This run uses the ASAP7 PDK with modified .lib files. The gates' delay, capacitance and power values were changed, so the results differ from those of the original ASAP7. The other PDK files (.lef, .gds, wire RC) are unchanged.

[src/rtl/ball_motion_engine_pkg.sv]
// ---------------------------------------------------------------------------
// ball_pkg
// Shared definitions for the ball motion engine:
//   - ball_state_e         : engine state (IDLE / MOVE / POP)
//   - screen/object geometry and the fixed-point scale
//   - MAX_SPEED            : speed limit, used only when BALL_SPEED_SAT_EN is defined
//   - bound_max()          : largest legal top-left coordinate, in subpixels
//   - clamp_pos()          : clamp a subpixel coordinate to [0, limit]
//   - sat_speed()          : clamp a speed to [-MAX_SPEED, +MAX_SPEED]
// ---------------------------------------------------------------------------
package ball_pkg;

  typedef enum logic [1:0] {
    IDLE = 2'd0,
    MOVE = 2'd1,
    POP  = 2'd2
  } ball_state_e;

  // Must be a power of two; pixel coordinates are recovered by a shift.
  localparam int FIXED_POINT_MULTIPLIER = 64;
  localparam int FPM_SHIFT              = $clog2(FIXED_POINT_MULTIPLIER);

  localparam int SCREEN_W  = 640;
  localparam int SCREEN_H  = 480;
  localparam int OBJECT_W  = 32;
  localparam int OBJECT_H  = 32;
  localparam int MAX_SPEED = 400;

  // Largest top-left coordinate (subpixels) that keeps the object on screen.
  function automatic int bound_max(input int pixels, input int object);
    return (pixels - object) * FIXED_POINT_MULTIPLIER;
  endfunction

  function automatic int clamp_pos(input int pos, input int limit);
    if (pos < 0) begin
      return 0;
    end else if (pos > limit) begin
      return limit;
    end
    return pos;
  endfunction

  function automatic int sat_speed(input int spd);
    if (spd > MAX_SPEED) begin
      return MAX_SPEED;
    end else if (spd < -MAX_SPEED) begin
      return -MAX_SPEED;
    end
    return spd;
  endfunction

endpackage

[src/rtl/ball_motion_engine_if.sv]
// ---------------------------------------------------------------------------
// ball_motion_engine_if
// Bundles the split-stage request signals and the engine's results.
//   master : the split stage / draw logic side (drives requests, reads results)
//   slave  : the ball motion engine
// Requests : startOfFrame, spawn, spawnX, spawnY, Xspeed_in, Yspeed_in, kill
// Results  : spawn_ack, active, pop, topLeftX, topLeftY, Xspeed_out,
//            Yspeed_out, state_dbg (engine state, for observation only)
//
// Handshake: spawn is a level request sampled on each rising clock edge.
// It is accepted only when the engine is IDLE; acceptance is signalled by
// spawn_ack being high for exactly one cycle (the cycle after the sampling
// edge, together with active going high). A requester that sees no
// spawn_ack must assume the request was dropped; spawn is never queued.
// kill and startOfFrame are single-cycle pulses with no acknowledge.
// ---------------------------------------------------------------------------
interface ball_motion_engine_if;
  import ball_pkg::*;

  logic               startOfFrame;
  logic               spawn;
  logic signed [31:0] spawnX;
  logic signed [31:0] spawnY;
  logic signed [31:0] Xspeed_in;
  logic signed [31:0] Yspeed_in;
  logic               kill;

  logic               spawn_ack;
  logic               active;
  logic               pop;
  logic signed [31:0] topLeftX;
  logic signed [31:0] topLeftY;
  logic signed [31:0] Xspeed_out;
  logic signed [31:0] Yspeed_out;
  ball_state_e        state_dbg;

  modport master (
    output startOfFrame, spawn, spawnX, spawnY, Xspeed_in, Yspeed_in, kill,
    input  spawn_ack, active, pop, topLeftX, topLeftY, Xspeed_out, Yspeed_out,
           state_dbg
  );

  modport slave (
    input  startOfFrame, spawn, spawnX, spawnY, Xspeed_in, Yspeed_in, kill,
    output spawn_ack, active, pop, topLeftX, topLeftY, Xspeed_out, Yspeed_out,
           state_dbg
  );

endinterface

[src/rtl/ball_motion_engine_pop_frame_counter.sv]
// ---------------------------------------------------------------------------
// pop_frame_counter
// Loadable down-counter that advances once per enabled frame tick.
// Ports:
//   clk, rst_n : clock, asynchronous active-low reset
//   load       : load load_val (has priority over en)
//   load_val   : value loaded
//   en         : decrement enable (frame tick while popping)
//   done       : high in the cycle whose decrement takes the count to zero
// ---------------------------------------------------------------------------
module pop_frame_counter #(
  parameter int CNT_W = 4
) (
  input  logic             clk,
  input  logic             rst_n,
  input  logic             load,
  input  logic [CNT_W-1:0] load_val,
  input  logic             en,
  output logic             done
);

  logic [CNT_W-1:0] count_q, count_d;

  always_comb begin
    count_d = count_q;
    if (load) begin
      count_d = load_val;
    end else if (en && (count_q != '0)) begin
      count_d = count_q - CNT_W'(1);
    end
  end

  // A count already at zero also reports done so a zero-length pop
  // still releases the engine on the next tick.
  assign done = en && !load && (count_q <= CNT_W'(1));

  always_ff @(posedge clk or negedge rst_n) begin
    if (!rst_n) begin
      count_q <= '0;
    end else begin
      count_q <= count_d;
    end
  end

endmodule

[src/rtl/ball_motion_engine.sv]
// ---------------------------------------------------------------------------
// ball_motion_engine
// One ball slot: loads a child ball from the split stage, integrates its
// fixed-point position once per frame with gravity and wall/floor/ceiling
// reflection, and runs a timed pop phase after a rope hit.
// Ports:
//   clk    : system clock
//   resetN : asynchronous active-low reset
//   bus    : ball_motion_engine_if.slave (requests in, position/speed out)
// Optional build macro: BALL_SPEED_SAT_EN -- saturate speeds to
//   [-MAX_SPEED, +MAX_SPEED] after the reflection/gravity step and on spawn.
// ---------------------------------------------------------------------------
module ball_motion_engine
  import ball_pkg::*;
#(
  parameter int GRAVITY    = 4,
  parameter int POP_FRAMES = 8
) (
  input  logic                 clk,
  input  logic                 resetN,
  ball_motion_engine_if.slave  bus
);

  localparam int X_MAX = bound_max(SCREEN_W, OBJECT_W);
  localparam int Y_MAX = bound_max(SCREEN_H, OBJECT_H);
  localparam int CNT_W = (POP_FRAMES < 2) ? 1 : $clog2(POP_FRAMES + 1);

  ball_state_e state_q, state_d;
  int          pos_x_q, pos_x_d;
  int          pos_y_q, pos_y_d;
  int          x_speed_q, x_speed_d;
  int          y_speed_q, y_speed_d;
  logic        spawn_ack_q, spawn_ack_d;

  // Frame-update candidates, computed from registered position/speed.
  int          x_speed_upd, y_speed_upd;
  int          pos_x_upd, pos_y_upd;
  int          spawn_x_spd, spawn_y_spd;

  logic        cnt_load, cnt_en, cnt_done;

  assign cnt_load = (state_q == MOVE) && bus.kill;
  assign cnt_en   = (state_q == POP) && bus.startOfFrame;

  pop_frame_counter #(
    .CNT_W (CNT_W)
  ) u_pop_cnt (
    .clk      (clk),
    .rst_n    (resetN),
    .load     (cnt_load),
    .load_val (CNT_W'(POP_FRAMES)),
    .en       (cnt_en),
    .done     (cnt_done)
  );

  always_comb begin
    // Reflection is decided on the registered position, so a ball that
    // sits exactly on a boundary turns around on its next frame.
    x_speed_upd = x_speed_q;
    if (((pos_x_q <= 0) && (x_speed_q < 0)) ||
        ((pos_x_q >= X_MAX) && (x_speed_q > 0))) begin
      x_speed_upd = -x_speed_q;
    end

    // Gravity is skipped on a bounce frame so the reflected speed is exact.
    if ((pos_y_q >= Y_MAX) && (y_speed_q > 0)) begin
      y_speed_upd = -y_speed_q;
    end else if ((pos_y_q <= 0) && (y_speed_q < 0)) begin
      y_speed_upd = -y_speed_q;
    end else begin
      y_speed_upd = y_speed_q + GRAVITY;
    end

    spawn_x_spd = bus.Xspeed_in;
    spawn_y_spd = bus.Yspeed_in;

`ifdef BALL_SPEED_SAT_EN
    x_speed_upd = sat_speed(x_speed_upd);
    y_speed_upd = sat_speed(y_speed_upd);
    spawn_x_spd = sat_speed(spawn_x_spd);
    spawn_y_spd = sat_speed(spawn_y_spd);
`endif

    pos_x_upd = clamp_pos(pos_x_q + x_speed_upd, X_MAX);
    pos_y_upd = clamp_pos(pos_y_q + y_speed_upd, Y_MAX);
  end

  always_comb begin
    state_d     = state_q;
    pos_x_d     = pos_x_q;
    pos_y_d     = pos_y_q;
    x_speed_d   = x_speed_q;
    y_speed_d   = y_speed_q;
    spawn_ack_d = 1'b0;

    case (state_q)
      IDLE: begin
        // kill is meaningless without a ball; spawn always wins here.
        if (bus.spawn) begin
          pos_x_d     = bus.spawnX * FIXED_POINT_MULTIPLIER;
          pos_y_d     = bus.spawnY * FIXED_POINT_MULTIPLIER;
          x_speed_d   = spawn_x_spd;
          y_speed_d   = spawn_y_spd;
          spawn_ack_d = 1'b1;
          state_d     = MOVE;
        end
      end
      MOVE: begin
        // kill freezes the ball even on a frame tick.
        if (bus.kill) begin
          state_d = POP;
        end else if (bus.startOfFrame) begin
          x_speed_d = x_speed_upd;
          y_speed_d = y_speed_upd;
          pos_x_d   = pos_x_upd;
          pos_y_d   = pos_y_upd;
        end
      end
      POP: begin
        if (cnt_done) begin
          state_d = IDLE;
        end
      end
      default: begin
        state_d = IDLE;
      end
    endcase
  end

  always_ff @(posedge clk or negedge resetN) begin
    if (!resetN) begin
      state_q     <= IDLE;
      pos_x_q     <= 0;
      pos_y_q     <= 0;
      x_speed_q   <= 0;
      y_speed_q   <= 0;
      spawn_ack_q <= 1'b0;
    end else begin
      state_q     <= state_d;
      pos_x_q     <= pos_x_d;
      pos_y_q     <= pos_y_d;
      x_speed_q   <= x_speed_d;
      y_speed_q   <= y_speed_d;
      spawn_ack_q <= spawn_ack_d;
    end
  end

  // Outputs come straight from flops (or a fixed shift of a flop).
  // Positions are non-negative after clamping, so the shift equals the divide.
  assign bus.spawn_ack  = spawn_ack_q;
  assign bus.active     = (state_q == MOVE);
  assign bus.pop        = (state_q == POP);
  assign bus.topLeftX   = pos_x_q >>> FPM_SHIFT;
  assign bus.topLeftY   = pos_y_q >>> FPM_SHIFT;
  assign bus.Xspeed_out = x_speed_q;
  assign bus.Yspeed_out = y_speed_q;
  assign bus.state_dbg  = state_q;

endmodule
[src/flat_wrapper.sv]
// flat-port wrapper written by rule: the top's interface ports become plain ports
module ball_motion_engine_flat import ball_pkg::*;
#(
  parameter int GRAVITY    = 4,
  parameter int POP_FRAMES = 8
)
  (clk, resetN, bus_startOfFrame, bus_spawn, bus_spawnX, bus_spawnY, bus_Xspeed_in, bus_Yspeed_in, bus_kill, bus_spawn_ack, bus_active, bus_pop, bus_topLeftX, bus_topLeftY, bus_Xspeed_out, bus_Yspeed_out, bus_state_dbg);
  ball_motion_engine_if bus_i ();
  input  logic clk;
  input  logic resetN;
  input wire logic [$bits(bus_i.startOfFrame)-1:0] bus_startOfFrame;
  input wire logic [$bits(bus_i.spawn)-1:0] bus_spawn;
  input wire logic [$bits(bus_i.spawnX)-1:0] bus_spawnX;
  input wire logic [$bits(bus_i.spawnY)-1:0] bus_spawnY;
  input wire logic [$bits(bus_i.Xspeed_in)-1:0] bus_Xspeed_in;
  input wire logic [$bits(bus_i.Yspeed_in)-1:0] bus_Yspeed_in;
  input wire logic [$bits(bus_i.kill)-1:0] bus_kill;
  output wire logic [$bits(bus_i.spawn_ack)-1:0] bus_spawn_ack;
  output wire logic [$bits(bus_i.active)-1:0] bus_active;
  output wire logic [$bits(bus_i.pop)-1:0] bus_pop;
  output wire logic [$bits(bus_i.topLeftX)-1:0] bus_topLeftX;
  output wire logic [$bits(bus_i.topLeftY)-1:0] bus_topLeftY;
  output wire logic [$bits(bus_i.Xspeed_out)-1:0] bus_Xspeed_out;
  output wire logic [$bits(bus_i.Yspeed_out)-1:0] bus_Yspeed_out;
  output wire logic [$bits(bus_i.state_dbg)-1:0] bus_state_dbg;
  assign bus_i.startOfFrame = bus_startOfFrame;
  assign bus_i.spawn = bus_spawn;
  assign bus_i.spawnX = bus_spawnX;
  assign bus_i.spawnY = bus_spawnY;
  assign bus_i.Xspeed_in = bus_Xspeed_in;
  assign bus_i.Yspeed_in = bus_Yspeed_in;
  assign bus_i.kill = bus_kill;
  assign bus_spawn_ack = bus_i.spawn_ack;
  assign bus_active = bus_i.active;
  assign bus_pop = bus_i.pop;
  assign bus_topLeftX = bus_i.topLeftX;
  assign bus_topLeftY = bus_i.topLeftY;
  assign bus_Xspeed_out = bus_i.Xspeed_out;
  assign bus_Yspeed_out = bus_i.Yspeed_out;
  assign bus_state_dbg = bus_i.state_dbg;
  ball_motion_engine #(.GRAVITY(GRAVITY), .POP_FRAMES(POP_FRAMES)) u_core (.clk(clk), .resetN(resetN), .bus(bus_i));
endmodule
[config.mk]
export PLATFORM = asap7
export DESIGN_NAME = ball_motion_engine_flat
export DESIGN_NICKNAME = d
export VERILOG_FILES = /design/src/rtl/ball_motion_engine_pkg.sv /design/src/rtl/ball_motion_engine_if.sv /design/src/rtl/ball_motion_engine_pop_frame_counter.sv /design/src/rtl/ball_motion_engine.sv /design/src/flat_wrapper.sv
export SDC_FILE = /design/constraint.sdc
export NUM_CORES = 1
export LEC_CHECK = 0
export ABC_CLOCK_PERIOD_IN_PS = 960
export BUFFER_PORTS_ARGS = -buffer_cell BUFx2_ASAP7_75t_R
export CELL_PAD_IN_SITES_DETAIL_PLACEMENT = 2
export CELL_PAD_IN_SITES_GLOBAL_PLACEMENT = 2
export CORE_ASPECT_RATIO = 0.9
export CORE_MARGIN = 1
export CORE_UTILIZATION = 39
export CORNER = TC
export DETAILED_ROUTE_END_ITERATION = 10
export PLACE_DENSITY_LB_ADDON = 0.1
export RECOVER_POWER = 25
export SETUP_SLACK_MARGIN = 2.0
export SLEW_MARGIN = 20
export SYNTH_ARGS = -nofsm -noshare
export SYNTH_HDL_FRONTEND = slang
export SYNTH_SLANG_ARGS = --single-unit
export TC_NLDM_LIB_FILES = /design/modified/asap7sc7p5t_AO_RVT_TT_nldm_211120.lib /design/modified/asap7sc7p5t_INVBUF_RVT_TT_nldm_220122.lib /design/modified/asap7sc7p5t_OA_RVT_TT_nldm_211120.lib /design/modified/asap7sc7p5t_SIMPLE_RVT_TT_nldm_211120.lib /design/modified/asap7sc7p5t_SEQ_RVT_TT_nldm_220123.lib
export TNS_END_PERCENT = 1
[constraint.sdc]
# times in ps, capacitances in fF
create_clock -name clk -period 960 [get_ports clk]
set_input_delay 0 -clock clk [delete_from_list [all_inputs] [get_ports clk]]
set_output_delay 0 -clock clk [all_outputs]
set_load 1 [all_outputs]
[asap7_excerpts/config.mk]
# From asap7/config.mk (excerpt)
# The design's config.mk overrides what is set with ?=.
export DONT_USE_CELLS          = *x1p*_ASAP7* *xp*_ASAP7*
export DONT_USE_CELLS          += SDF* ICG*
export MIN_ROUTING_LAYER       ?= M2
export MIN_CLK_ROUTING_LAYER   ?= M4
export MAX_ROUTING_LAYER       ?= M7
[asap7_excerpts/tech.lef]
# From asap7/lef/asap7_tech_1x_201209.lef (excerpt)
LAYER M2
  TYPE ROUTING ;
  DIRECTION HORIZONTAL ;
  WIDTH 0.018 ;
  PITCH 0.045 0.036 ;
END M2
LAYER M3
  TYPE ROUTING ;
  DIRECTION VERTICAL ;
  PITCH 0.036 ;
  WIDTH 0.018 ;
END M3
LAYER M4
  TYPE ROUTING ;
  DIRECTION HORIZONTAL ;
  PITCH 0.048 ;
  WIDTH 0.024 ;
END M4
LAYER M5
  TYPE ROUTING ;
  DIRECTION VERTICAL ;
  PITCH 0.048 ;
  WIDTH 0.024 ;
END M5
LAYER M6
  TYPE ROUTING ;
  DIRECTION HORIZONTAL ;
  PITCH 0.064 ;
  WIDTH 0.032 ;
END M6
LAYER M7
  TYPE ROUTING ;
  DIRECTION VERTICAL ;
  PITCH 0.064 ;
  WIDTH 0.032 ;
  TYPE ROUTING ;
  DIRECTION VERTICAL ;
END M7
# From asap7/lef/asap7sc7p5t_28_R_1x_220121a.lef (excerpt)
SITE asap7sc7p5t
  CLASS CORE ;
  SIZE 0.054 BY 0.270 ;
END asap7sc7p5t
[asap7_excerpts/setRC.tcl]
# From asap7/setRC.tcl (excerpt)
# Resistance in kohm and capacitance in fF, per um of wire. Final timing uses extracted values instead.
set_layer_rc -layer M2 -resistance 4.62311E-02 -capacitance 1.84542E-01
set_layer_rc -layer M3 -resistance 3.63251E-02 -capacitance 1.53955E-01
set_layer_rc -layer M4 -resistance 2.03083E-02 -capacitance 1.89434E-01
set_layer_rc -layer M5 -resistance 1.93005E-02 -capacitance 1.71593E-01
set_layer_rc -layer M6 -resistance 1.18619E-02 -capacitance 1.76146E-01
set_layer_rc -layer M7 -resistance 1.25311E-02 -capacitance 1.47030E-01
set_wire_rc -signal -resistance 3.23151E-02 -capacitance 1.73323E-01
set_wire_rc -clock -resistance 5.13971E-02 -capacitance 1.44549E-01
[asap7_excerpts/modified/cells.lib]
/* modified .lib (not the original values) */
/* Excerpt of the modified library that the flow read. It holds, for a selection of cell families,
   the type with the most total area after synthesis of the first run. Some cells of the worst setup
   path after layout of the first run are included. Delay tables are given for some arcs of that
   path, cut to the rows and columns near its slews and loads. Where several tables fit an arc's
   edges, the slowest sets its delay; tables that set no delay on this path are left out. The other
   tables are samples, cut to their first index points. Units and nominal conditions, the same in
   each file, are given once. Other cells, attributes and tables are omitted. */
/* /design/modified/asap7sc7p5t_AO_RVT_TT_nldm_211120.lib (modified) */
library (asap7sc7p5t_AO_RVT_TT_nldm_211120) {
  delay_model : table_lookup;
  capacitive_load_unit (1,ff);
  leakage_power_unit : "1pW";
  time_unit : "1ps";
  voltage_unit : "1V";
  input_threshold_pct_fall : 50;
  input_threshold_pct_rise : 50;
  nom_voltage : 0.7;
  output_threshold_pct_fall : 50;
  output_threshold_pct_rise : 50;
  slew_lower_threshold_pct_fall : 10;
  slew_lower_threshold_pct_rise : 10;
  slew_upper_threshold_pct_fall : 90;
  slew_upper_threshold_pct_rise : 90;
  lu_table_template (delay_template_7x7_x1) {
    variable_1 : input_net_transition;
    variable_2 : total_output_net_capacitance;
  }
  cell (AO21x1_ASAP7_75t_R) {
    area : 0.08748;
    leakage_power () {
      value : 61.8798;
    }
    pin (Y) {
      direction : output;
      function : "(A1 * A2) + (B)";
      max_capacitance : 46.08;
    }
    pin (A1) {
      direction : input;
      capacitance : 0.578266;
    }
    pin (A2) {
      direction : input;
      capacitance : 0.592821;
    }
    pin (B) {
      direction : input;
      capacitance : 0.593566;
    }
  }
  cell (AOI221x1_ASAP7_75t_R) {
    area : 0.20412;
    pin (Y) {
      direction : output;
      function : "(!A1 * !B1 * !C) + (!A1 * !B2 * !C) + (!A2 * !B1 * !C) + (!A2 * !B2 * !C)";
      max_capacitance : 46.08;
      timing () {
        related_pin : "A1";
        timing_sense : negative_unate;
        timing_type : combinational;
        when : "(A2 * !B1 * !B2 * !C)";
        cell_fall (delay_template_7x7_x1) {
          index_1 ("20, 40, 80");
          index_2 ("0.72, 1.44");
          values ( \
            "22.7972, 27.7343", \
            "29.7938, 35.1307", \
            "39.5857, 46.7295" \
          );
        }
      }
    }
    pin (A1) {
      direction : input;
      capacitance : 0.917568;
    }
    pin (A2) {
      direction : input;
      capacitance : 0.86888;
    }
    pin (B1) {
      direction : input;
      capacitance : 0.917238;
    }
    pin (B2) {
      direction : input;
      capacitance : 0.874749;
    }
    pin (C) {
      direction : input;
      capacitance : 0.904024;
    }
  }
}
/* /design/modified/asap7sc7p5t_INVBUF_RVT_TT_nldm_220122.lib (modified) */
library (asap7sc7p5t_INVBUF_RVT_TT_nldm_211120) {
  lu_table_template (delay_template_7x7_x1) {
    variable_1 : input_net_transition;
    variable_2 : total_output_net_capacitance;
  }
  power_lut_template (power_template_7x7_x1) {
    variable_1 : input_transition_time;
    variable_2 : total_output_net_capacitance;
  }
  cell (BUFx2_ASAP7_75t_R) {
    area : 0.0729;
    leakage_power () {
      value : 66.8487;
    }
    pin (Y) {
      direction : output;
      function : "A";
      max_capacitance : 92.16;
      internal_power () {
        related_pin : "A";
        rise_power (power_template_7x7_x1) {
          index_1 ("5, 10, 20");
          index_2 ("1.44, 2.88");
          values ( \
            "0.114703, 0.120189", \
            "0.112298, 0.117328", \
            "0.10729, 0.110501" \
          );
        }
      }
    }
    pin (A) {
      direction : input;
      capacitance : 0.470166;
    }
  }
  cell (BUFx3_ASAP7_75t_R) {
    area : 0.08748;
    pin (Y) {
      direction : output;
      function : "A";
      max_capacitance : 92.16;
      timing () {
        related_pin : "A";
        timing_sense : positive_unate;
        timing_type : combinational;
        cell_rise (delay_template_7x7_x1) {
          index_1 ("20, 40");
          index_2 ("5.76, 11.52");
          values ( \
            "33.9709, 43.7991", \
            "40.7352, 50.6873" \
          );
        }
      }
    }
    pin (A) {
      direction : input;
      capacitance : 0.554039;
    }
  }
  cell (INVx1_ASAP7_75t_R) {
    area : 0.04374;
    leakage_power () {
      value : 49.624;
    }
    pin (Y) {
      direction : output;
      function : "!A";
      max_capacitance : 46.08;
      timing () {
        related_pin : "A";
        timing_sense : negative_unate;
        timing_type : combinational;
        cell_rise (delay_template_7x7_x1) {
          index_1 ("5, 10");
          index_2 ("0.72, 1.44");
          values ( \
            "10.0844, 14.3682", \
            "12.7011, 16.9592" \
          );
        }
      }
    }
    pin (A) {
      direction : input;
      capacitance : 0.539337;
    }
  }
}
/* /design/modified/asap7sc7p5t_OA_RVT_TT_nldm_211120.lib (modified) */
library (asap7sc7p5t_OA_RVT_TT_nldm_211120) {
  lu_table_template (delay_template_7x7_x1) {
    variable_1 : input_net_transition;
    variable_2 : total_output_net_capacitance;
  }
  cell (OA211x2_ASAP7_75t_R) {
    area : 0.11664;
    leakage_power () {
      value : 145.77;
    }
    pin (Y) {
      direction : output;
      function : "(A1 * B * C) + (A2 * B * C)";
      max_capacitance : 92.16;
    }
    pin (A1) {
      direction : input;
      capacitance : 0.414878;
    }
    pin (A2) {
      direction : input;
      capacitance : 0.439372;
    }
    pin (B) {
      direction : input;
      capacitance : 0.33474;
    }
    pin (C) {
      direction : input;
      capacitance : 0.343786;
    }
  }
  cell (OA31x2_ASAP7_75t_R) {
    area : 0.2187;
    pin (Y) {
      direction : output;
      function : "(A1 * B1) + (A2 * B1) + (A3 * B1)";
      max_capacitance : 92.16;
      timing () {
        related_pin : "A3";
        timing_sense : positive_unate;
        timing_type : combinational;
        cell_rise (delay_template_7x7_x1) {
          index_1 ("10, 20, 40");
          index_2 ("1.44, 2.88");
          values ( \
            "25.3613, 29.1256", \
            "28.2203, 31.9474", \
            "33.7568, 37.5189" \
          );
        }
      }
    }
    pin (A1) {
      direction : input;
      capacitance : 0.749493;
    }
    pin (A2) {
      direction : input;
      capacitance : 0.753369;
    }
    pin (A3) {
      direction : input;
      capacitance : 0.904094;
    }
    pin (B1) {
      direction : input;
      capacitance : 0.42653;
    }
  }
}
/* /design/modified/asap7sc7p5t_SIMPLE_RVT_TT_nldm_211120.lib (modified) */
library (asap7sc7p5t_SIMPLE_RVT_TT_nldm_211120) {
  lu_table_template (delay_template_7x7_x1) {
    variable_1 : input_net_transition;
    variable_2 : total_output_net_capacitance;
  }
  power_lut_template (power_template_7x7_x1) {
    variable_1 : input_transition_time;
    variable_2 : total_output_net_capacitance;
  }
  cell (AND3x1_ASAP7_75t_R) {
    area : 0.08748;
    leakage_power () {
      value : 79.6004;
    }
    pin (Y) {
      direction : output;
      function : "(A * B * C)";
      max_capacitance : 46.08;
    }
    pin (A) {
      direction : input;
      capacitance : 0.583857;
    }
    pin (B) {
      direction : input;
      capacitance : 0.547485;
    }
    pin (C) {
      direction : input;
      capacitance : 0.546767;
    }
  }
  cell (AND4x2_ASAP7_75t_R) {
    area : 0.11664;
    pin (Y) {
      direction : output;
      function : "(A * B * C * D)";
      max_capacitance : 92.16;
      timing () {
        related_pin : "D";
        timing_sense : positive_unate;
        timing_type : combinational;
        cell_rise (delay_template_7x7_x1) {
          index_1 ("20, 40, 80");
          index_2 ("1.44, 2.88, 5.76, 11.52");
          values ( \
            "38.3768, 43.1163, 50.7862, 63.8108", \
            "41.1233, 45.8647, 53.5304, 66.5507", \
            "45.4448, 50.3057, 58.1236, 71.3448" \
          );
        }
      }
    }
    pin (A) {
      direction : input;
      capacitance : 0.588161;
    }
    pin (B) {
      direction : input;
      capacitance : 0.545643;
    }
    pin (C) {
      direction : input;
      capacitance : 0.543196;
    }
    pin (D) {
      direction : input;
      capacitance : 0.560158;
    }
  }
  cell (MAJx2_ASAP7_75t_R) {
    area : 0.13122;
    leakage_power () {
      value : 123.884;
    }
    pin (Y) {
      direction : output;
      function : "(A * B) + (A * C) + (B * C)";
      max_capacitance : 92.16;
      timing () {
        related_pin : "A";
        timing_sense : positive_unate;
        timing_type : combinational;
        cell_rise (delay_template_7x7_x1) {
          index_1 ("5, 10");
          index_2 ("1.44, 2.88, 5.76");
          values ( \
            "29.0026, 34.1491, 42.8873", \
            "30.9769, 36.1131, 44.8509" \
          );
        }
      }
    }
    pin (A) {
      direction : input;
      capacitance : 0.681285;
    }
    pin (B) {
      direction : input;
      capacitance : 1.28559;
    }
    pin (C) {
      direction : input;
      capacitance : 1.09327;
    }
  }
  cell (NAND2x1_ASAP7_75t_R) {
    area : 0.08748;
    leakage_power () {
      value : 95.7973;
    }
    pin (Y) {
      direction : output;
      function : "(!A) + (!B)";
      max_capacitance : 46.08;
      timing () {
        related_pin : "A";
        timing_sense : negative_unate;
        timing_type : combinational;
        cell_rise (delay_template_7x7_x1) {
          index_1 ("5, 10, 20");
          index_2 ("0.72, 1.44");
          values ( \
            "10.0658, 12.9411", \
            "11.7297, 14.6994", \
            "15.2782, 18.1919" \
          );
        }
      }
      internal_power () {
        related_pin : "B";
        rise_power (power_template_7x7_x1) {
          index_1 ("5, 10, 20");
          index_2 ("0.72, 1.44");
          values ( \
            "0.133788, 0.13911", \
            "0.128524, 0.132694", \
            "0.123317, 0.12649" \
          );
        }
      }
    }
    pin (A) {
      direction : input;
      capacitance : 0.960478;
    }
    pin (B) {
      direction : input;
      capacitance : 0.960621;
    }
  }
  cell (NOR2x1_ASAP7_75t_R) {
    area : 0.08748;
    leakage_power () {
      value : 40.2108;
    }
    pin (Y) {
      direction : output;
      function : "(!A * !B)";
      max_capacitance : 46.08;
      timing () {
        related_pin : "A";
        timing_sense : negative_unate;
        timing_type : combinational;
        cell_rise (delay_template_7x7_x1) {
          index_1 ("5, 10, 20");
          index_2 ("0.72, 1.44, 2.88");
          values ( \
            "13.3894, 17.437, 25.4109", \
            "15.5586, 19.6382, 27.6535", \
            "19.0027, 23.5422, 31.6005" \
          );
        }
      }
    }
    pin (A) {
      direction : input;
      capacitance : 1.1816;
    }
    pin (B) {
      direction : input;
      capacitance : 1.20027;
    }
  }
  cell (OR3x1_ASAP7_75t_R) {
    area : 0.08748;
    leakage_power () {
      value : 103.726;
    }
    pin (Y) {
      direction : output;
      function : "(A) + (B) + (C)";
      max_capacitance : 46.08;
    }
    pin (A) {
      direction : input;
      capacitance : 0.567849;
    }
    pin (B) {
      direction : input;
      capacitance : 0.53094;
    }
    pin (C) {
      direction : input;
      capacitance : 0.531214;
    }
  }
  cell (OR4x1_ASAP7_75t_R) {
    area : 0.10206;
    pin (Y) {
      direction : output;
      function : "(A) + (B) + (C) + (D)";
      max_capacitance : 46.08;
      timing () {
        related_pin : "D";
        timing_sense : positive_unate;
        timing_type : combinational;
        cell_fall (delay_template_7x7_x1) {
          index_1 ("20, 40, 80");
          index_2 ("2.88, 5.76, 11.52, 23.04");
          values ( \
            "61.7771, 75.3628, 99.6054, 145.983", \
            "65.9184, 79.4999, 103.736, 150.108", \
            "72.4182, 86.2216, 110.675, 157.086" \
          );
        }
      }
    }
    pin (A) {
      direction : input;
      capacitance : 0.572328;
    }
    pin (B) {
      direction : input;
      capacitance : 0.529781;
    }
    pin (C) {
      direction : input;
      capacitance : 0.525866;
    }
    pin (D) {
      direction : input;
      capacitance : 0.544543;
    }
  }
  cell (TIEHIx1_ASAP7_75t_R) {
    area : 0.04374;
    leakage_power () {
      value : 0.797918;
    }
    pin (H) {
      direction : output;
      function : "1";
    }
  }
  cell (XNOR2x2_ASAP7_75t_R) {
    area : 0.16038;
    leakage_power () {
      value : 139.557;
    }
    pin (Y) {
      direction : output;
      function : "(A * B) + (!A * !B)";
      max_capacitance : 92.16;
      timing () {
        related_pin : "B";
        timing_sense : negative_unate;
        timing_type : combinational;
        when : "!A";
        cell_rise (delay_template_7x7_x1) {
          index_1 ("10, 20");
          index_2 ("1.44, 2.88, 5.76");
          values ( \
            "32.1164, 35.6592, 42.1478", \
            "35.34, 38.9096, 45.3996" \
          );
        }
      }
    }
    pin (A) {
      direction : input;
      capacitance : 1.03101;
    }
    pin (B) {
      direction : input;
      capacitance : 0.996769;
    }
  }
}
/* /design/modified/asap7sc7p5t_SEQ_RVT_TT_nldm_220123.lib (modified) */
library (asap7sc7p5t_SEQ_RVT_TT_nldm_220123) {
  lu_table_template (delay_template_7x7) {
    variable_1 : input_net_transition;
    variable_2 : total_output_net_capacitance;
  }
  power_lut_template (passive_power_template_7x1) {
    variable_1 : input_transition_time;
  }
  cell (DFFASRHQNx1_ASAP7_75t_R) {
    area : 0.37908;
    leakage_power () {
      value : 253.928;
    }
    pin (QN) {
      direction : output;
      function : "IQN";
      max_capacitance : 46.08;
      timing () {
        related_pin : "CLK";
        timing_sense : non_unate;
        timing_type : rising_edge;
        cell_rise (delay_template_7x7) {
          index_1 ("10, 20");
          index_2 ("1.44, 2.88");
          values ( \
            "59.3595, 68.065", \
            "62.7997, 71.4958" \
          );
        }
      }
    }
    pin (CLK) {
      direction : input;
      capacitance : 0.523076;
      internal_power () {
        when : "(!D * !RESETN * !SETN * !QN)";
        rise_power (passive_power_template_7x1) {
          index_1 ("5, 10, 20");
          values ( \
            "0.229632, 0.227133, 0.222936" \
          );
        }
      }
    }
    pin (D) {
      direction : input;
      capacitance : 0.634697;
    }
    pin (RESETN) {
      direction : input;
      capacitance : 0.835963;
    }
    pin (SETN) {
      direction : input;
      capacitance : 1.21978;
    }
    ff (IQN,IQNN) {
      clear : "!SETN";
      clocked_on : "CLK";
      next_state : "!D";
      preset : "!RESETN";
    }
  }
}
The following results are with the modified .lib, not the original.
==> The excerpt's cells in the synthesized netlist of the first run <==
{ "synth_cell_usage": {"columns": ["cell", "n", "total_area_um2"], "rows": [
  ["DFFASRHQNx1", 135, 51.176],
  ["NAND2x1", 222, 19.421],
  ["BUFx2", 249, 18.152],
  ["AO21x1", 205, 17.933],
  ["XNOR2x2", 98, 15.717],
  ["AND3x1", 143, 12.510],
  ["OR3x1", 132, 11.547],
  ["OA211x2", 89, 10.381],
  ["OR4x1", 75, 7.654],
  ["NOR2x1", 81, 7.086],
  ["INVx1", 160, 6.998],
  ["MAJx2", 28, 3.674],
  ["AOI221x1", 17, 3.470],
  ["OA31x2", 12, 2.624],
  ["BUFx3", 19, 1.662],
  ["AND4x2", 1, 0.117],
  ["TIEHIx1", 1, 0.044],
  ["types not in the excerpt (34)", 919, 111.756],
  ["all cells", 2586, 301.923]
]} }

==> Cell delays on the worst setup path of the routed design of the first run <==
Loads are pin plus wire capacitance. Wire resistance can move a delay away from a plain table lookup.
{ "layout_launch": {"path_type": "register -> register", "launch_clk_at_ps": 106.6} }
{ "layout_arcs": {"columns": ["cell", "arc", "edges", "input_wire_delay_ps", "in_slew_ps", "load_cap_fF", "cell_delay_ps", "t_out_ps"], "rows": [
  ["DFFASRHQNx1", "CLK->QN", "rise->rise", 0.0, 18.5, 2.79, 70.3, 176.9],
  ["BUFx3", "A->Y", "rise->rise", 0.2, 39.8, 8.12, 44.2, 221.3],
  ["AND4x1", "D->Y", "rise->rise", 1.4, 37.4, 0.80, 34.8, 257.5],
  ["AND4x1", "D->Y", "rise->rise", 0.1, 16.4, 4.15, 47.3, 304.9],
  ["AND4x2", "D->Y", "rise->rise", 2.0, 46.4, 4.51, 50.4, 357.2],
  ["OR3x2", "C->Y", "rise->rise", 1.1, 32.5, 5.62, 41.2, 399.5],
  ["BUFx6f", "A->Y", "rise->rise", 1.3, 36.7, 22.06, 38.8, 439.6],
  ["AOI221x1", "A1->Y", "rise->fall", 18.4, 75.9, 0.67, 38.1, 496.1],
  ["OR4x1", "D->Y", "fall->fall", 0.1, 39.9, 5.91, 78.7, 574.9],
  ["OR2x2", "B->Y", "fall->fall", 2.8, 63.9, 2.57, 50.4, 628.1],
  ["OR3x1", "B->Y", "fall->fall", 0.2, 20.5, 2.11, 45.9, 674.3],
  ["OR4x1", "B->Y", "fall->fall", 0.1, 27.1, 0.89, 49.3, 723.7],
  ["AND3x1", "B->Y", "fall->fall", 0.2, 18.9, 2.12, 24.2, 748.1],
  ["XNOR2x2", "B->Y", "fall->rise", 0.3, 18.2, 0.66, 32.8, 781.2],
  ["AND4x1", "C->Y", "rise->rise", 0.1, 10.9, 1.28, 33.5, 814.7],
  ["AND5x2", "D->Y", "rise->rise", 0.1, 19.4, 1.61, 43.2, 858.0],
  ["AND5x2", "A->Y", "rise->rise", 0.3, 17.3, 18.33, 62.7, 921.0],
  ["AND3x1", "C->Y", "rise->rise", 10.8, 104.1, 2.29, 42.9, 974.8],
  ["OA31x2", "A3->Y", "rise->rise", 0.8, 28.1, 0.54, 28.1, 1003.7],
  ["BUFx2", "A->Y", "rise->rise", 0.0, 12.5, 0.83, 23.1, 1026.8]
]} }
{ "layout_path_end": {"arrival_time_ps": 1026.9, "required_time_ps": 1046.6, "path_slack_ps": 19.6} }

The following results are with the modified .lib, not the original.
==> flow_summary.yaml, run 1 <==
outcome:
  status: "complete, but fails checks"
  violations: "slew limit"
finish:
  drive_gt1_frac: 0.4501
  multi_input_area_sq_um: 221.7
  syn2layout_area_growth_pct: 20.44
  final_cell_mix: "712 x BUFx2, 222 x NAND2x1, 205 x AO21x1, 159 x INVx1, 143 x AND3x1"
  final_nets: 3406
  final.fill_count: 5495
  seq_area_sq_um: 51.18
  utilization: 0.4744
  final_common_cell: "BUFx2"
  diodes: 0
worst_hold_path:
  whs_path_depth: 6
  hold_path.class: "primary input to register"
  min_from: "bus_spawnY[23]"
  hold_end: "u_core.pos_y_q[29]$_DFFE_PN0P_"
route:
  drt_first_pass_iters: 4
  antenna_left: 0
  avgViaCountPerCell: 8.622
  drt-m2-wl_um: 4621
  wire_per_inst_um: 3.390
  m4_length_um: 1174
  post-route-drc-count: 0
  drt_iter0_drc: 624
  wl_m3_um: 5928
  routed_wl_um: 11960
  vias: 30410
setup_path:
  rr_worst_depth: 19
  regToRegSetupSlack_ps: 20
  crit_type: "register to register"
  reg2reg_to: "u_core.pos_y_q[7]$_DFFE_PN0P_"
  cpPeakStageDelay_ps: 79
  r2r_start: "u_core.bus.Yspeed_out[8]$_DFFE_PN0P_"
  worstPathMaxFanout: 25
  arrival_ps: 1027
  setup.worst_path.start: "u_core.bus.Yspeed_out[8]$_DFFE_PN0P_"
  crit_top_cell: "AND4x1"
  worst_path_max_delay_cell: "OR4x1"
  path_cells: "BUFx3 -> AND4x1 -> AND4x1 -> AND4x2 -> OR3x2 -> BUFx6f -> AOI221x1 -> OR4x1 -> OR2x2 -> OR3x1 -> OR4x1 -> AND3x1 -> XNOR2x2 -> AND4x1 -> AND5x2 -> AND5x2 -> AND3x1 -> OA31x2 -> BUFx2"
  cp-start-kind: "register"
  cp.required_ps: 1047
  end_kind: "register"
placed_design:
  portBuffers: 253
  place_congestion: 0.6504
  dp_slack_ps: 47.53
  dpl.hpwl_um: 8497
global_routing:
  top_usage_layer: "M2"
  use_m4: 0.03669
  grtUsagem2: 0.3746
  grt_overflow: 0
  grtUsagem3: 0.3333
  grt_first_pass_wirelength_um: 17320
  grt_usage: 0.1586
  grt_max_degree: 107
  grt_pass1_vias: 28110
floorplan:
  die_w_um: 31.33
  ios: 266
  die_h_um: 28.40
  rows: 97
  core_area_sq_um: 766.5
  initial_core_util: 0.3939
  dieArea_sq_um: 889.6
timing:
  fin_setup_tns_ps: 0
  period_share: 0.9795
  finalCriticalPeriod_ps: 940.4
  slew-limit-headroom: -0.05568
  fin_ws_ps: 19.64
  rsz0062_at_grt: "no"
  skew_ps: 11.58
  fmax_mhz: 1063
  hold_viol: 0
  drv_slew: 41
  tightest_slew_ps: 337.8
  setup-violations-final: 0
yosys:
  syn_area_sq_um: 301.9
  async_reset_ff_frac: 1.000
  yosys_warnings: 1
  synth-seq-area-share: 0.1695
  synth_seq_cells: 135
  syn_inst: 2586
  avgSynthCellArea_sq_um: 0.1168
  synth_cell_types: 51
  ys.flop_type: "DFFASRHQNx1"
clock_network:
  cts-htree-levels: 4
  clk_latency_ps: 109
  cts_tree: "built"
  cts_root_buf: "BUFx8"
  cts_sinks: 135
  cts_made_buffers: 17
  path_clk_slew_ps: 20
  cts_buffer_depth: 2
run:
  drv_cap: 0
-- state kept, by name, summed over array words and instances (netlist names) --
| register | cells |
|---|---|
| u_core.bus.state_dbg | 2 |
| u_core.pos_y_q | 32 |
| u_core.bus.spawn_ack | 1 |
| u_core.u_pop_cnt.count_q | 4 |
| u_core.bus.Yspeed_out | 32 |
| u_core.bus.Xspeed_out | 32 |
| u_core.pos_x_q | 32 |
-- through the flow --
stage / hold slack [ps] / area [sq um] / instances
5_1_grt: 1.048 / 363.6 / 3527
3_3_place_gp: 28.63 / 321.1 / 3037
2_1_floorplan: -21.59 / 307.8 / 2720
6_report: 8.256 / 363.6 / 3527
3_5_place_dp: 29.28 / 321.1 / 3037
4_1_cts: 0.06675 / 363.6 / 3525
-- worst max-delay path: cells and delay by family (launching register included) --
family                 cells  cell delay, ps
AO/OA/AOI/OAI              2              66
AND/OR/NAND/NOR           13             605
flip-flops                 1              70
buffers and inverters      3             106
XOR/XNOR                   1              33
-- worst max path at each step --
| stage | end | slack (ps) | cells past startpoint |
|---|---|---|---|
| floorplan | u_core.pos_y_q[9]$_DFFE_PN0P_ | 90 | 23 |
| finish | u_core.pos_y_q[7]$_DFFE_PN0P_ | 20 | 19 |
| CTS | u_core.pos_y_q[11]$_DFFE_PN0P_ | 18 | 19 |
| global placement | u_core.pos_y_q[4]$_DFFE_PN0P_ | 56 | 17 |
| detailed placement | u_core.pos_y_q[4]$_DFFE_PN0P_ | 48 | 18 |
| global route | u_core.pos_y_q[7]$_DFFE_PN0P_ | 2 | 19 |
-- layout make-up --
cell class / count / area share
Multi-Input combinational cell: 2006 / 0.6096
Clock buffer: 18 / 0.01580
Timing Repair Buffer: 814 / 0.1690
Tap cell: 243 / 0.01949
Clock inverter: 14 / 0.009462
Inverter: 162 / 0.01969
Tie cell: 135 / 0.01624
Sequential cell: 135 / 0.1407
-- logic make-up (layout without fill, tap and decap cells) --
group / Yosys count / after routing / share of synthesized area
DFF: 135 / 135 / 0.1695
adders and majority gates: 30 / 30 / 0.01352
and+or+nand+nor: 1075 / 1075 / 0.3392
other: 1 / 135 / 0.0001449
buffers and inverters: 444 / 1008 / 0.09624
xor gates and xnor gates: 115 / 115 / 0.06114
AOI/OAI and AO/OA: 786 / 786 / 0.3203
-- metal layers --
layer | share of wire | vias to the layer above
M5 | 0.019 | 4
M2 | 0.39 | 17550
M7 | 0.000084 | -
M3 | 0.50 | 1992
M1 | - | 10630
M4 | 0.098 | 229
M6 | 0.00042 | 2
-- timing repair --
item / 4_1_cts / 5_1_grt
setup buffers: 0 / 2
hold endpoints to repair: 173 / 0
setup endpoints to repair: 0 / 10
hold buffers: 456 / 0
-- cell usage after synthesis (16+ instances only) --
master / n / share of area
INVx1: 160 / 0.023
OR2x2: 90 / 0.026
AO21x1: 205 / 0.059
AND2x2: 135 / 0.039
XNOR2x2: 98 / 0.052
OA211x2: 89 / 0.034
AO22x1: 68 / 0.030
OA21x2: 100 / 0.034
AOI21x1: 56 / 0.022
AND5x1: 34 / 0.013
NOR2x1: 81 / 0.023
NAND2x1: 222 / 0.064
AO221x1: 38 / 0.018
BUFx2: 249 / 0.060
BUFx3: 19 / 0.0055
XOR2x2: 16 / 0.0085
OR4x1: 75 / 0.025
AOI221x1: 17 / 0.011
OAI21x1: 66 / 0.025
MAJx2: 28 / 0.012
AND3x1: 143 / 0.041
OR3x1: 132 / 0.038
NOR3x1: 25 / 0.013
NAND3x1: 21 / 0.011
AND4x1: 91 / 0.031
AO211x2: 21 / 0.016
AOI211x1: 31 / 0.018
AOI22x1: 30 / 0.014
DFFASRHQNx1: 135 / 0.17
Power of run 1 is left out: the tool's default activity adds up to more than one toggle a clock period on the data nets, which glitch-free logic cannot reach.
==> run 2, diff against run 1 <==
--- a/config.mk
+++ b/config.mk
@@ -5,13 +5,13 @@
 export SDC_FILE = /design/constraint.sdc
 export NUM_CORES = 1
 export LEC_CHECK = 0
-export ABC_CLOCK_PERIOD_IN_PS = 960
+export ABC_CLOCK_PERIOD_IN_PS = 1170
 export BUFFER_PORTS_ARGS = -buffer_cell BUFx2_ASAP7_75t_R
 export CELL_PAD_IN_SITES_DETAIL_PLACEMENT = 2
 export CELL_PAD_IN_SITES_GLOBAL_PLACEMENT = 2
 export CORE_ASPECT_RATIO = 0.9
 export CORE_MARGIN = 1
-export CORE_UTILIZATION = 39
+export CORE_UTILIZATION = 42
 export CORNER = TC
 export DETAILED_ROUTE_END_ITERATION = 10
 export PLACE_DENSITY_LB_ADDON = 0.1
==> constraint.sdc (replaced) <==
# times in ps, capacitances in fF
create_clock -name clk -period 1170 [get_ports clk]
set_input_delay 0 -clock clk [delete_from_list [all_inputs] [get_ports clk]]
set_output_delay 0 -clock clk [all_outputs]
set_load 1 [all_outputs]
The following results are with the modified .lib, not the original.
==> flow_summary.yaml, run 2 (synthesized netlist as in run 1, its figures left out) <==
setup_path:
  cpPeakStageDelay_ps: 109
  cp-start-kind: "register"
  r2r_start: "u_core.bus.Yspeed_out[17]$_DFFE_PN0P_"
  worstPathMaxFanout: 35
  worst_path_max_delay_cell: "DFFASRHQNx1"
  worstSetupPathDepth: 19
  path_cells: "AND5x2 -> AND3x1 -> AND4x2 -> OR3x2 -> BUFx6f -> AOI221x1 -> OR4x1 -> OR4x1 -> NOR2x1 -> AO32x1 -> AO211x2 -> AO211x2 -> AOI221x1 -> OA211x2 -> AND5x2 -> AO32x1 -> BUFx2 -> OA21x2 -> BUFx2"
  cp.required_ps: 1266
  rr_worst_depth: 19
  crit_buf_inv: 3
  reg2reg_to: "u_core.pos_y_q[10]$_DFFE_PN0P_"
  arrival_ps: 1160
  crit_family: "simple AND/OR/NAND/NOR gates"
  crit_type: "register to register"
  end_kind: "register"
  regToRegSetupSlack_ps: 106
timing:
  setup-violations-final: 0
  finalCriticalPeriod_ps: 1064
  tightest_slew_ps: 456.9
  fin_setup_tns_ps: 0
  skew_ps: 12.02
  slew-limit-headroom: -0.4277
  period_share: 0.9090
  fmax_mhz: 940.2
  rsz0062_at_grt: "no"
  drv_slew: 61
  hold_viol: 0
route:
  drt-m2-wl_um: 4536
  m4_length_um: 1235
  avgViaCountPerCell: 8.737
  antenna_left: 0
  post-route-drc-count: 0
  wire_per_inst_um: 3.440
  routed_wl_um: 11790
  wl_m3_um: 5788
  top_layer_used: "M5"
  drt_first_pass_iters: 6
  drt_iter0_drc: 719
  vias: 29940
floorplan:
  die_w_um: 30.26
  rows: 93
  die_h_um: 27.44
  ios: 266
  dieArea_sq_um: 830.2
  core_area_sq_um: 707.8
  initial_core_util: 0.4266
outcome:
  violations: "slew limit"
  status: "complete, but fails checks"
clock_network:
  cts_sinks: 135
  path_clk_slew_ps: 20
  cts_root_buf: "BUFx8"
  clk_latency_ps: 108
  cts_made_buffers: 17
  cts_setup_buffers: 0
  cts-htree-levels: 4
  cts_buffer_depth: 2
  cts_tree: "built"
finish:
  final_cell_mix: "690 x BUFx2, 222 x NAND2x1, 205 x AO21x1, 159 x INVx1, 143 x AND3x1"
  drive_gt1_frac: 0.4343
  final_common_cell: "BUFx2"
  final.fill_count: 5106
  diodes: 0
  syn2layout_area_growth_pct: 17.93
  final_nets: 3316
run:
  drv_cap: 0
worst_hold_path:
  hold_end: "u_core.bus.Xspeed_out[7]$_DFFE_PN0P_"
  min_from: "bus_Xspeed_in[7]"
  whs_path_depth: 6
  hold_path.class: "primary input to register"
placed_design:
  place_congestion: 0.6310
  portBuffers: 253
  dpl.hpwl_um: 8078
global_routing:
  grt_overflow: 0
  grt_first_pass_wirelength_um: 17120
  grt_pass1_vias: 27620
  grt_usage: 0.1651
  grt_max_degree: 84
[run 2: cell count changes in the layout (fill, tap and decap cells not counted), moves of 2 or more]
cell / change
CKINVDCx8: +2
BUFx3: -69
CKINVDCx5p33: -2
INVx5: +2
BUFx2: -22
[run 2: worst max path at each step]
stage	start	endpoint	slack, ps
finish	u_core.bus.Yspeed_out[17]$_DFFE_PN0P_	u_core.pos_y_q[10]$_DFFE_PN0P_	106
global placement	u_core.bus.Yspeed_out[19]$_DFFE_PN0P_	u_core.pos_y_q[4]$_DFFE_PN0P_	188
floorplan	u_core.bus.Yspeed_out[18]$_DFFE_PN0P_	u_core.pos_y_q[9]$_DFFE_PN0P_	300
detailed placement	u_core.bus.Yspeed_out[0]$_DFFE_PN0P_	u_core.pos_y_q[4]$_DFFE_PN0P_	179
global route	u_core.bus.Yspeed_out[17]$_DFFE_PN0P_	u_core.pos_y_q[6]$_DFFE_PN0P_	84
CTS	u_core.bus.Yspeed_out[17]$_DFFE_PN0P_	u_core.pos_y_q[6]$_DFFE_PN0P_	129
[run 2: per-stage QoR]
step	area, sq um	util	std cells	hold slack, ps	setup slack, ps
after floorplan	307.8	-	2720	-21.59	299.8
after global placement	314.6	0.4444	2957	21.46	187.5
after detailed placement	314.6	0.4444	2957	23.01	179.0
after CTS	355.6	0.5025	3425	0.008993	129.5
after global routing	356.0	0.5030	3427	1.562	84.31
final	356.0	0.5030	3427	6.231	106.4
[run 2: worst reg2reg max path: stages, from the launching register on]
cell and delay, ps:
DFFASRHQNx1 109, AND5x2 70, AND3x1 42, AND4x2 50
OR3x2 87, BUFx6f 76, AOI221x1 77, OR4x1 91
OR4x1 75, NOR2x1 23, AO32x1 38, AO211x2 39
AO211x2 35, AOI221x1 19, OA211x2 39, AND5x2 49
AO32x1 59, BUFx2 26, OA21x2 22, BUFx2 24
[run 2: repair_timing]
item	in CTS	in global routing
endpoints found under the hold margin	184	0
hold buffers	436	0
setup endpoints to repair	0	0
[run 2: cell type report]
cell class | count | area (sq um) | area share
clock buffers | 17 | 5.307 | 0.01491
clock inverters | 15 | 3.893 | 0.01093
inverters | 162 | 7.159 | 0.02011
multi-input cells | 2006 | 221.6 | 0.6225
flip-flops and latches | 135 | 51.18 | 0.1437
well taps | 233 | 6.794 | 0.01908
tie cells | 135 | 5.905 | 0.01658
repair buffers | 724 | 54.16 | 0.1521
[run 2: metal layers]
metal  global-route usage  vias to the layer above
M7                      0                        -
M6                      0                        0
M5                0.02557                        0
M4                0.03615                      224
M3                 0.3415                     2073
M2                 0.3960                    17190
M1                      -                    10460
Power of run 2 is left out for the same reason.
==> run 3, diff against run 2 <==
--- a/config.mk
+++ b/config.mk
@@ -11,11 +11,10 @@
 export CELL_PAD_IN_SITES_GLOBAL_PLACEMENT = 2
 export CORE_ASPECT_RATIO = 0.9
 export CORE_MARGIN = 1
-export CORE_UTILIZATION = 42
+export CORE_UTILIZATION = 40
 export CORNER = TC
 export DETAILED_ROUTE_END_ITERATION = 10
 export PLACE_DENSITY_LB_ADDON = 0.1
-export RECOVER_POWER = 25
 export SETUP_SLACK_MARGIN = 2.0
 export SLEW_MARGIN = 20
 export SYNTH_ARGS = -nofsm -noshare
The following results are with the modified .lib, not the original.
==> flow_summary.yaml, run 3 (synthesized netlist as in run 1, its figures left out) <==
setup_path:
  arrival_ps: 1136
  worstPathMaxFanout: 25
  path_cells: "AND5x2 -> AND3x1 -> AND4x2 -> OR3x2 -> BUFx3 -> AND3x1 -> NOR3x1 -> OR4x1 -> OR2x2 -> OR4x1 -> AND3x1 -> XNOR2x2 -> AND4x1 -> AND5x2 -> AND5x2 -> AO32x1 -> BUFx2 -> OA21x2 -> BUFx2"
  crit_type: "register to register"
  cp.required_ps: 1254
  cpPeakStageDelay_ps: 107
  crit_family: "simple AND/OR/NAND/NOR gates"
  end_kind: "register"
  cp-start-kind: "register"
  worst_path_max_delay_cell: "DFFASRHQNx1"
  crit_buf_inv: 3
route:
  drt_iter0_drc: 707
  vias: 29990
  avgViaCountPerCell: 8.712
  post-route-drc-count: 0
  routed_wl_um: 11700
  wire_per_inst_um: 3.398
  drt_first_pass_iters: 4
  antenna_left: 0
floorplan:
  core_area_sq_um: 748.8
  dieArea_sq_um: 868.8
  die_h_um: 28.06
  ios: 266
  rows: 96
  die_w_um: 30.96
  initial_core_util: 0.4032
timing:
  tightest_slew_ps: 255.7
  fin_setup_tns_ps: 0
  setup-violations-final: 0
  period_share: 0.8987
  hold_viol: 0
  rsz0062_at_grt: "no"
  drv_slew: 0
  fmax_mhz: 951.0
  slew-limit-headroom: 0.2009
  fin_ws_ps: 118.5
  finalCriticalPeriod_ps: 1052
  skew_ps: 12.78
clock_network:
  cts_root_buf: "BUFx8"
  clk_latency_ps: 109
  path_clk_slew_ps: 19
  cts_made_buffers: 17
  cts_buffer_depth: 2
  cts-htree-levels: 4
  cts_sinks: 135
  cts_tree: "built"
outcome:
  status: "finished, final reports clean"
worst_hold_path:
  hold_path.class: "primary input to register"
global_routing:
  grt_pass1_vias: 27310
  grt_overflow: 0
  grt_max_degree: 106
  grt_usage: 0.1566
  grt_first_pass_wirelength_um: 16890
placed_design:
  place_area_sq_um: 314.7
  dp_slack_ps: 171.2
  portBuffers: 253
  place_congestion: 0.6262
  dpl.hpwl_um: 8133
finish:
  diodes: 0
  final_cell_area_sq_um: 356.0
  syn2layout_area_growth_pct: 17.92
  drive_gt1_frac: 0.4355
  utilization: 0.4754
  final_cell_mix: "694 x BUFx2, 222 x NAND2x1, 205 x AO21x1, 159 x INVx1, 143 x AND3x1"
  final_nets: 3323
  final_common_cell: "BUFx2"
run:
  drv_cap: 0
run 3: per-layer routing:
layer | vias up | routed length [um] | track usage
M1 | 10470 | - | -
M2 | 17330 | 4617 | 0.3739
M3 | 1961 | 5741 | 0.3225
M4 | 223 | 1112 | 0.03813
M5 | 2 | 224 | 0.02523
M6 | 0 | 1 | 0
M7 | - | 0 | 0
run 3: area by class of cell:
cell class                 instances  area, sq um
fill                            5316        392.8
multi-input combinational       2006        221.6
timing repair buffer             731        54.15
sequential                       135        51.18
tie                              135        5.905
inverter                         162        7.159
clock buffer                      18        5.745
clock inverter                    14        3.222
tap                              241        7.028
run 3: timing repair:
action | in CTS | in global routing
hold buffers | 442 | 1
endpoints found under the hold margin | 162 | 1
setup buffers | 0 | 0
run 3: stage by stage:
stage,cells,hold slack (ps)
after floorplan,2720,-21.59
after global placement,2967,21.13
after detailed placement,2967,21.79
after CTS,3441,0.03007
after global routing,3442,1.185
final,3442,8.249
run 3: worst paths after layout:
check | start | slack (ps) | end | depth (start not counted)
worst max-delay path | u_core.bus.Yspeed_out[17]$_DFFE_PN0P_ | 118 | u_core.pos_y_q[6]$_DFFE_PN0P_ | 19
worst min-delay path | bus_Yspeed_in[29] | 8 | u_core.bus.Yspeed_out[29]$_DFFE_PN0P_ | 7
worst max register to register | u_core.bus.Yspeed_out[17]$_DFFE_PN0P_ | 118 | u_core.pos_y_q[6]$_DFFE_PN0P_ | 19
worst min register to register | u_core.u_pop_cnt.count_q[3]$_DFFE_PN0P_ | 77 | u_core.u_pop_cnt.count_q[3]$_DFFE_PN0P_ | 2
max in group asynchronous | resetN | 972 | u_core.pos_y_q[4]$_DFFE_PN0P_ | 7
min in group asynchronous | resetN | 23 | u_core.bus.Xspeed_out[6]$_DFFE_PN0P_ | 7
run 3: worst reg2reg max path, stage by stage (launching register included):
cell         delay, ps
DFFASRHQNx1        107
AND5x2              70
AND3x1              45
AND4x2              50
OR3x2               85
BUFx3               76
AND3x1              50
NOR3x1              44
OR4x1               82
OR2x2               45
OR4x1               48
AND3x1              24
XNOR2x2             33
AND4x1              33
AND5x2              43
AND5x2              71
AO32x1              54
BUFx2               26
OA21x2              19
BUFx2               24
Power of run 3 is left out for the same reason.
